## config.mk

```make
export PLATFORM = ihp-sg13g2
export DESIGN_NAME = ext_irq_gateway_flat
export DESIGN_NICKNAME = d
export VERILOG_FILES = /design/src/rtl/ext_irq_gateway_if.sv /design/src/rtl/ext_irq_gateway.sv /design/src/flat_wrapper.sv
export SDC_FILE = /design/constraint.sdc
export NUM_CORES = 1
export LEC_CHECK = 0
export BUFFER_PORTS_ARGS = -buffer_cell sg13g2_buf_4
export CAP_MARGIN = 20
export CORE_UTILIZATION = 45
export CTS_BUF_LIST = sg13g2_buf_8
export CTS_CLUSTER_SIZE = 6
export DETAILED_ROUTE_END_ITERATION = 10
export GPL_TIMING_DRIVEN = 0
export HOLD_SLACK_MARGIN = 0.06
export PLACE_DENSITY_LB_ADDON = 0.3
export SYNTH_ARGS = -nofsm -noshare
export SYNTH_HDL_FRONTEND = slang
export SYNTH_SLANG_ARGS = --single-unit
```

## constraint.sdc

```tcl
create_clock -name clk -period 1.4 [get_ports clk]
set_clock_uncertainty 0.05 [all_clocks]
set_input_delay 0.21 -clock clk [delete_from_list [all_inputs] [get_ports clk]]
set_output_delay 0.21 -clock clk [all_outputs]
set_load 0.01 [all_outputs]
```

## src/rtl/ext_irq_gateway_if.sv

```systemverilog
// Register-port bundle between software (master) and the interrupt gateway (slave).
// Valid/ready handshake: one request cycle, one ready pulse carrying read data.
interface ext_irq_gateway_if #(
  parameter int XLEN   = 32,
  parameter int ADDR_W = 12
);
  logic              gw_i_valid;
  logic              gw_i_wr;
  logic              gw_i_rd;
  logic [ADDR_W-1:0] gw_i_addr;
  logic [XLEN-1:0]   gw_i_wdata;
  logic [XLEN-1:0]   gw_o_rdata;
  logic              gw_o_ready;

  modport master (
    output gw_i_valid, gw_i_wr, gw_i_rd, gw_i_addr, gw_i_wdata,
    input  gw_o_rdata, gw_o_ready
  );

  modport slave (
    input  gw_i_valid, gw_i_wr, gw_i_rd, gw_i_addr, gw_i_wdata,
    output gw_o_rdata, gw_o_ready
  );
endinterface

```

## src/rtl/ext_irq_gateway.sv

```systemverilog
// External interrupt gateway: synchronises SRC_NUM raw lines, latches them as level or edge,
// masks them and arbitrates a fixed-priority claim/complete protocol over a register port.
module ext_irq_gateway #(
  parameter int SRC_NUM = 8,
  parameter int XLEN    = 32,
  parameter int ADDR_W  = 12
) (
  input  logic               clk,
  input  logic               rst,
  input  logic [SRC_NUM-1:0] gw_i_irq_src,
  ext_irq_gateway_if.slave   bus,
  output logic               gw_o_external_interrupt
);

  localparam int ID_W = $clog2(SRC_NUM + 1);

  localparam logic [ADDR_W-3:0] W_PENDING   = (ADDR_W-2)'(0);
  localparam logic [ADDR_W-3:0] W_ENABLE    = (ADDR_W-2)'(1);
  localparam logic [ADDR_W-3:0] W_EDGE_SEL  = (ADDR_W-2)'(2);
  localparam logic [ADDR_W-3:0] W_INSERVICE = (ADDR_W-2)'(3);
  localparam logic [ADDR_W-3:0] W_CLAIM     = (ADDR_W-2)'(4);

  typedef enum logic {IDLE, RESP} state_t;

  state_t state_reg, state_next;

  logic [SRC_NUM-1:0] s1_reg, s2_reg, s3_reg;
  logic [SRC_NUM-1:0] pending_reg, pending_next;
  logic [SRC_NUM-1:0] enable_reg, enable_next;
  logic [SRC_NUM-1:0] edge_sel_reg, edge_sel_next;
  logic [SRC_NUM-1:0] inservice_reg, inservice_next;
  logic [SRC_NUM-1:0] claimable, set_mask, claim_mask, complete_mask;
  logic [XLEN-1:0]    rdata_reg, rdata_next, rd_value;
  logic               irq_reg;
  logic [ID_W-1:0]    claim_id;
  logic [ADDR_W-3:0]  word_addr;
  logic               access, do_wr, do_rd, sel_claim;
  logic [1:0]         unused_addr_bits;

  assign word_addr        = bus.gw_i_addr[ADDR_W-1:2];
  assign unused_addr_bits = bus.gw_i_addr[1:0];
  assign access           = (state_reg == IDLE) && bus.gw_i_valid;
  // A request with both strobes set is a write.
  assign do_wr            = access && bus.gw_i_wr;
  assign do_rd            = access && bus.gw_i_rd && !bus.gw_i_wr;
  assign sel_claim        = (word_addr == W_CLAIM);
  assign claimable        = pending_reg & enable_reg & ~inservice_reg;

  // Lowest index wins, so scan from the top down.
  always_comb begin
    claim_id = '0;
    for (int i = SRC_NUM - 1; i >= 0; i--) begin
      if (claimable[i]) claim_id = ID_W'(i + 1);
    end
  end

  generate
    for (genvar gi = 0; gi < SRC_NUM; gi++) begin : g_src
      assign set_mask[gi] = edge_sel_reg[gi]
                          ? (s2_reg[gi] & ~s3_reg[gi])
                          : (s2_reg[gi] & ~inservice_reg[gi] & ~pending_reg[gi]);
      assign claim_mask[gi]    = do_rd && sel_claim && (claim_id == ID_W'(gi + 1));
      assign complete_mask[gi] = do_wr && sel_claim && inservice_reg[gi]
                               && (bus.gw_i_wdata == XLEN'(gi + 1));
    end
  endgenerate

  // New set is ORed after the claim clear so a coincident edge is never lost.
  always_comb begin
    pending_next   = (pending_reg & ~claim_mask) | set_mask;
    inservice_next = (inservice_reg & ~complete_mask) | claim_mask;
    enable_next    = enable_reg;
    edge_sel_next  = edge_sel_reg;
    if (do_wr && word_addr == W_ENABLE)   enable_next   = bus.gw_i_wdata[SRC_NUM-1:0];
    if (do_wr && word_addr == W_EDGE_SEL) edge_sel_next = bus.gw_i_wdata[SRC_NUM-1:0];
  end

  always_comb begin
    rd_value = '0;
    case (word_addr)
      W_PENDING:   rd_value = XLEN'(pending_reg);
      W_ENABLE:    rd_value = XLEN'(enable_reg);
      W_EDGE_SEL:  rd_value = XLEN'(edge_sel_reg);
      W_INSERVICE: rd_value = XLEN'(inservice_reg);
      W_CLAIM:     rd_value = XLEN'(claim_id);
      default:     rd_value = '0;
    endcase
    rdata_next = do_rd ? rd_value : '0;
  end

  always_ff @(posedge clk) begin
    if (rst) begin
      s1_reg        <= '0;
      s2_reg        <= '0;
      s3_reg        <= '0;
      pending_reg   <= '0;
      enable_reg    <= '0;
      edge_sel_reg  <= '0;
      inservice_reg <= '0;
      rdata_reg     <= '0;
      irq_reg       <= 1'b0;
    end else begin
      s1_reg        <= gw_i_irq_src;
      s2_reg        <= s1_reg;
      s3_reg        <= s2_reg;
      pending_reg   <= pending_next;
      enable_reg    <= enable_next;
      edge_sel_reg  <= edge_sel_next;
      inservice_reg <= inservice_next;
      rdata_reg     <= rdata_next;
      irq_reg       <= |claimable;
    end
  end

  assign gw_o_external_interrupt = irq_reg;

  always_ff @(posedge clk) begin
    if (rst) state_reg <= IDLE;
    else     state_reg <= state_next;
  end

  always_comb begin
    state_next = state_reg;
    case (state_reg)
      IDLE:    if (bus.gw_i_valid) state_next = RESP;
      RESP:    state_next = IDLE;
      default: state_next = IDLE;
    endcase
  end

  // Reset landing in the response cycle suppresses the ready pulse.
  always_comb begin
    bus.gw_o_ready = (state_reg == RESP) && !rst;
    bus.gw_o_rdata = bus.gw_o_ready ? rdata_reg : '0;
  end

endmodule

```

## src/flat_wrapper.sv

```systemverilog
// flat-port wrapper written by rule: the top's interface ports become plain ports
module ext_irq_gateway_flat 
#(
  parameter int SRC_NUM = 8,
  parameter int XLEN    = 32,
  parameter int ADDR_W  = 12
)
  (clk, rst, gw_i_irq_src, gw_o_external_interrupt, bus_gw_i_valid, bus_gw_i_wr, bus_gw_i_rd, bus_gw_i_addr, bus_gw_i_wdata, bus_gw_o_rdata, bus_gw_o_ready);
  ext_irq_gateway_if #(.XLEN(XLEN), .ADDR_W(ADDR_W)) bus_i ();
  input  logic clk;
  input  logic rst;
  input  logic [SRC_NUM-1:0] gw_i_irq_src;
  output logic gw_o_external_interrupt;
  input wire logic [$bits(bus_i.gw_i_valid)-1:0] bus_gw_i_valid;
  input wire logic [$bits(bus_i.gw_i_wr)-1:0] bus_gw_i_wr;
  input wire logic [$bits(bus_i.gw_i_rd)-1:0] bus_gw_i_rd;
  input wire logic [$bits(bus_i.gw_i_addr)-1:0] bus_gw_i_addr;
  input wire logic [$bits(bus_i.gw_i_wdata)-1:0] bus_gw_i_wdata;
  output wire logic [$bits(bus_i.gw_o_rdata)-1:0] bus_gw_o_rdata;
  output wire logic [$bits(bus_i.gw_o_ready)-1:0] bus_gw_o_ready;
  assign bus_i.gw_i_valid = bus_gw_i_valid;
  assign bus_i.gw_i_wr = bus_gw_i_wr;
  assign bus_i.gw_i_rd = bus_gw_i_rd;
  assign bus_i.gw_i_addr = bus_gw_i_addr;
  assign bus_i.gw_i_wdata = bus_gw_i_wdata;
  assign bus_gw_o_rdata = bus_i.gw_o_rdata;
  assign bus_gw_o_ready = bus_i.gw_o_ready;
  ext_irq_gateway #(.SRC_NUM(SRC_NUM), .XLEN(XLEN), .ADDR_W(ADDR_W)) u_core (.clk(clk), .rst(rst), .gw_i_irq_src(gw_i_irq_src), .bus(bus_i), .gw_o_external_interrupt(gw_o_external_interrupt));
endmodule
```

# Word level (Yosys, flattened, before mapping)
# Cells that the tools add are included.
[totals] register_bits=90 input_bits=57 word_cells=147 out_inout_bits=34
[classes] muxes=20 reduce_logical=38 eq_ne=20 n_bitwise=59
[ops] op="$eq 32x3->1 const B" n=4
[ops] op="$eq 32x2->1 const B" n=2
[ops] op="$pmux 8 s5" n=1
[ops] op="$logic_and 1x1->1" n=33
[ops] op="$and 8x8->8" n=4
[ops] op="$eq 32x1->1 const B" n=1
[ops] op="$eq 32x4->1 const B" n=1
[ops] op="$mux 32" n=1
[ops] op="$mux 4" n=8
[ops] op="$not 1->1" n=26
[ops] op="$and 1x1->1" n=24
[ops] op="$not 8->8" n=3
[ops] op="$eq 10x2->1 const B" n=2
[ops] op="$eq 4x3->1 const B" n=4
[ops] op="$or 8x8->8" n=2
[ops] op="$eq 10x1->1 const B" n=1
[ops] op="$eq 10x3->1 const B" n=1
[ops] op="$logic_not 10->1" n=1
[ops] op="$mux 1" n=9
[ops] op="$eq 4x2->1 const B" n=2
[ops] op="$reduce_or 8->1" n=1
[ops] op="$eq 4x1->1 const B" n=1
[ops] op="$eq 4x4->1 const B" n=1
[ops] op="$logic_not 1->1" n=2
[ops] op="2 further kinds" n=2

# Longest topological paths before layout
[depth] word_depth=15 ltp_mapped=7 depth_no_buf=5

# Least setup slack after synthesis
# No wires, ideal clock.
[synth_path] kind="input to register" startpoint="input port bus_gw_i_addr[4]" endpoint="register u_core.edge_sel_reg[0]" path_slack_ns=0.281 t_required_ns=1.224 t_arrival_ns=0.943 path_buffers=2 setup_ns=0.126 stages=7 path_cell_list="nor3_1 and3_1 buf_2 and4_1 buf_2 nand2_1 a21oi_1"
[synth_via] elab_chain_cells=2
[synth_rtl] element="start: declaration" line="flat_wrapper.sv:17" text="input wire logic [$bits(bus_i.gw_i_addr)-1:0] bus_gw_i_addr;"
[synth_rtl] element="$eq 10x2->1" line="ext_irq_gateway.sv:75" text="if (do_wr && word_addr == W_EDGE_SEL) edge_sel_next = bus.gw_i_wdata[SRC_NUM-1:0];"
[synth_rtl] element="$logic_and 1x1->1" line="ext_irq_gateway.sv:75"
[synth_rtl] element="end signal: assignment" line="ext_irq_gateway.sv:108" text="edge_sel_reg <= edge_sel_next;"
[synth_rtl] element="end: declaration" line="ext_irq_gateway.sv:30" text="logic [SRC_NUM-1:0] edge_sel_reg, edge_sel_next;"
# Every way passes these cells.
# A chain may end at the register's enable or synchronous reset.

# Worst setup path after layout
[layout_path] startpoint="register u_core.state_reg" endpoint="register u_core.inservice_reg[4]"
[layout_via] elab_chain_cells=9 elab_cells_between_ends=13
[layout_rtl] element="start: declaration" line="ext_irq_gateway.sv:25" text="state_t state_reg, state_next;"
[layout_rtl] element="start signal: assignment" line="ext_irq_gateway.sv:119" text="else state_reg <= state_next;"
[layout_rtl] element="$not 1->1 *" line="ext_irq_gateway.sv:42" text="assign access = (state_reg == IDLE) && bus.gw_i_valid;"
[layout_rtl] element="$logic_and 1x1->1 *" line="ext_irq_gateway.sv:42"
[layout_rtl] element="$logic_and 1x1->1" line="ext_irq_gateway.sv:44" text="assign do_wr = access && bus.gw_i_wr;"
[layout_rtl] element="$logic_and 1x1->1 (2 in a row)" line="ext_irq_gateway.sv:63" text="assign complete_mask[gi] = do_wr && sel_claim && inservice_reg[gi]"
[layout_rtl] element="$logic_and 1x1->1" line="ext_irq_gateway.sv:64" text="&& (bus.gw_i_wdata == XLEN'(gi + 1));"
[layout_rtl] element="$not 8->8" line="ext_irq_gateway.sv:71" text="inservice_next = (inservice_reg & ~complete_mask) | claim_mask;"
[layout_rtl] element="$and 8x8->8" line="ext_irq_gateway.sv:71"
[layout_rtl] element="$or 8x8->8 *" line="ext_irq_gateway.sv:71"
[layout_rtl] element="end signal: assignment" line="ext_irq_gateway.sv:109" text="inservice_reg <= inservice_next;"
[layout_rtl] element="end: declaration" line="ext_irq_gateway.sv:31" text="logic [SRC_NUM-1:0] inservice_reg, inservice_next;"
# Mark *: on every way between the ends. The rest lies on a longest branch, timed or not.

==> flow_summary.ini <==
[outcome]
outcome = complete, but fails checks
violations = max-fanout violations

[route]
routed_via_density = 5.32
first_pass_iters = 4
routedWlPerCell_um = 23.0
route.detailed.drc = 0
finalWirelength_mm = 13.2
initialDrtViolationCount = 194
vias = 3054
final_antenna_net_count = 0

[sta]
maxSlewViolCount = 0
finalSetupViolCount = 0
max_freq_mhz = 784
worst_slack_ns = 0.125
tightest_slew_ns = 0.360
fin_crit_sh_pct = 91.1
slew_headroom_pct = 85.6
period_minus_slack_ns = 1.28
timing.hold.ws_ns = 0.0879
final_hold_viol_count = 0
rsz0062_at_grt = no
drv_fanout = 1
finalSetupTns_ns = 0

[global_routing]
grt_start_max_net_pins = 17
grt_pass1_vias = 3006
grt-ovfl-total = 0
grt_use_total_pct = 7.99
grt_pass1_wl_mm = 20.6
antenna_found_initial = 0

[floorplan]
dieArea_um2 = 23300
die_width_um = 153
die_h_um = 153
core_um2 = 13300
start_util_pct = 46.8
placementRows = 30
taps = 0
io_pins = 91

[final_layout]
area_growth_pct = 35.5
multi_input_area_um2 = 2630
drive_gt1_share_pct = 16.4
finalInstanceArea_um2 = 8430
antennaDiodeCount = 0
nets = 619
final-seq-area_um2 = 3230
fillers = 671

[worst_setup_path]
path_common_cell = buf_1
worst-setup-path-type = flip-flop to flip-flop
reg2reg_to = u_core.inservice_reg[4]
startpoint = u_core.state_reg
required_ns = 1.45
crit_path_end_kind = flip-flop
crit_fanout = 8
worstPathCellList = nor2b_2 -> buf_1 -> nand3_1 -> or4_1 -> buf_1 -> o21ai_1 -> a21oi_1
cp_slowest_cell = or4_1
slowest_delay_ns = 0.19
rr_startpoint = u_core.state_reg
startpoint_type = flip-flop
crit_arrival_ns = 1.32
path_buf_inv = 2
rrSetupSlack_ns = 0.12
crit_family = simple AND/OR/NAND/NOR gates
rr_worst_depth = 7

[synthesis]
synth-seq-cells = 66
synth_ff_type = dfrbpq_1
syn_avg_cell_area_um2 = 16.6
synth_area_um2 = 6220
synthTopCellsByCount = dfrbpq_1, nand2_1, nor2b_1, buf_1, a21oi_1
yosys.cell_types.count = 29
yosysTopAreaCellShare_pct = 52.0
seq_area_frac_synth_pct = 52.0
synth_top_area_cell = dfrbpq_1
syn_inst = 374
synth_warnings = 1
synth_area_leaders = dfrbpq_1, nor2b_1, nand2_1, a21oi_1, mux4_1
yosysMostFrequentCell = dfrbpq_1

[cts]
htree_levels = 4
root_buffer = buf_8
cts_tree = built
clock_latency_ns = 0.23
clockBufferDepth = 2
clock_sinks = 66
clk_pin_slew_ns = 0.03
numCtsBuffers = 17

[hold_path]
worstHoldStart = gw_i_irq_src[7]
min_path_type = input pin to flip-flop
hold_end = u_core.s1_reg[7]
holdPathStages = 2

[placement]
post_dp_cell_area_um2 = 7880
hpwl_mm = 10.6
portBuffers = 64
gp_congestion = 0.532
pre_cts_ws_ns = -0.152

[pwr]
ir_drop_mv = 9.47
p_per_area_nw_per_um2 = 517
p_leak_nw = 353

[job]
maxCapViolCount = 0
-- kinds of logic (layout without fill, tap and decap cells) --
family,after synthesis,after routing,share of synthesized area [%]
AND/OR/NAND/NOR,186,186,27.8
flip-flops,66,66,52.0
AO/OA/AOI/OAI,62,62,9.36
buffers and inverters,50,162,5.75
multiplexers,8,8,4.90
other,2,90,0.233
-- worst reg2reg max path, stage delays in order (launching register included) --
cell and delay (ns):
dfrbpq_1 0.18, nor2b_2 0.06, buf_1 0.15, nand3_1 0.11
or4_1 0.19, buf_1 0.18, o21ai_1 0.15, a21oi_1 0.08
-- power by group --
| group | switching (W) | internal (W) |
|---|---|---|
| Sequential | 0.0000133 | 0.00260 |
| Combinational | 0.000125 | 0.000149 |
| Clock | 0.000562 | 0.000912 |
-- repair_timing --
action	in CTS	in global routing
hold endpoints to repair	0	3
hold buffers	0	3
gates resized for setup	0	2
setup buffers	0	2
endpoints found under the setup margin	0	12
-- worst max path at each step --
| stage | cells after the start | slack (ns) | to |
|---|---|---|---|
| CTS | 7 | 0.02 | u_core.pending_reg[4] |
| global route | 7 | 0.02 | u_core.inservice_reg[4] |
| detailed placement | 7 | -0.15 | u_core.rdata_reg[6] |
| floorplan | 7 | 0.28 | u_core.edge_sel_reg[0] |
| finish | 7 | 0.12 | u_core.inservice_reg[4] |
| global placement | 6 | 0.02 | u_core.rdata_reg[6] |
-- layer usage --
layer	GRT usage, %	wire, um	vias to the layer above
Metal4	0.137	546	3
Metal3	11.7	5440	68
Metal2	21.4	7230	1350
Metal1	-	-	1633
Metal5	0	8	-
-- placed cells by master (no fill, tap or decap), types with 3 or more instances in the layout --
cell,instances
nor2_1,9
nand2b_1,3
nor2b_1,39
tiehi,66
nor3_1,12
buf_4,64
nand3_1,11
nand2_1,48
buf_2,7
o21ai_1,23
inv_1,23
a21oi_1,34
and3_1,4
buf_8,17
nand4_1,9
mux4_1,8
buf_1,48
and4_1,5
and2_1,21
tielo,24
dfrbpq_1,66
nor4_1,8
dlygate4sd3_1,3
nand3b_1,9
-- area by class of cell --
| class | count | share of cell area (%) |
|---|---|---|
| flip-flops and latches | 66 | 38.4 |
| multi-input cells | 256 | 31.2 |
| repair buffers | 81 | 12.8 |
| tie cells | 90 | 7.75 |
| clock buffers | 17 | 4.76 |
| plain buffers | 41 | 3.66 |
| clock inverters | 14 | 0.904 |
| inverters | 9 | 0.581 |
-- metrics by stage --
| stage | utilization (%) | std cells | power [W] |
|---|---|---|---|
| global route | 63.5 | 574 | 0.00449 |
| CTS | 62.9 | 569 | 0.00436 |
| floorplan | - | 462 | 0.00276 |
| detailed placement | 59.3 | 538 | 0.00290 |
| finish | 63.5 | 574 | 0.00436 |
| global placement | 58.6 | 526 | 0.00288 |
(Power assumes the default switching activity.)
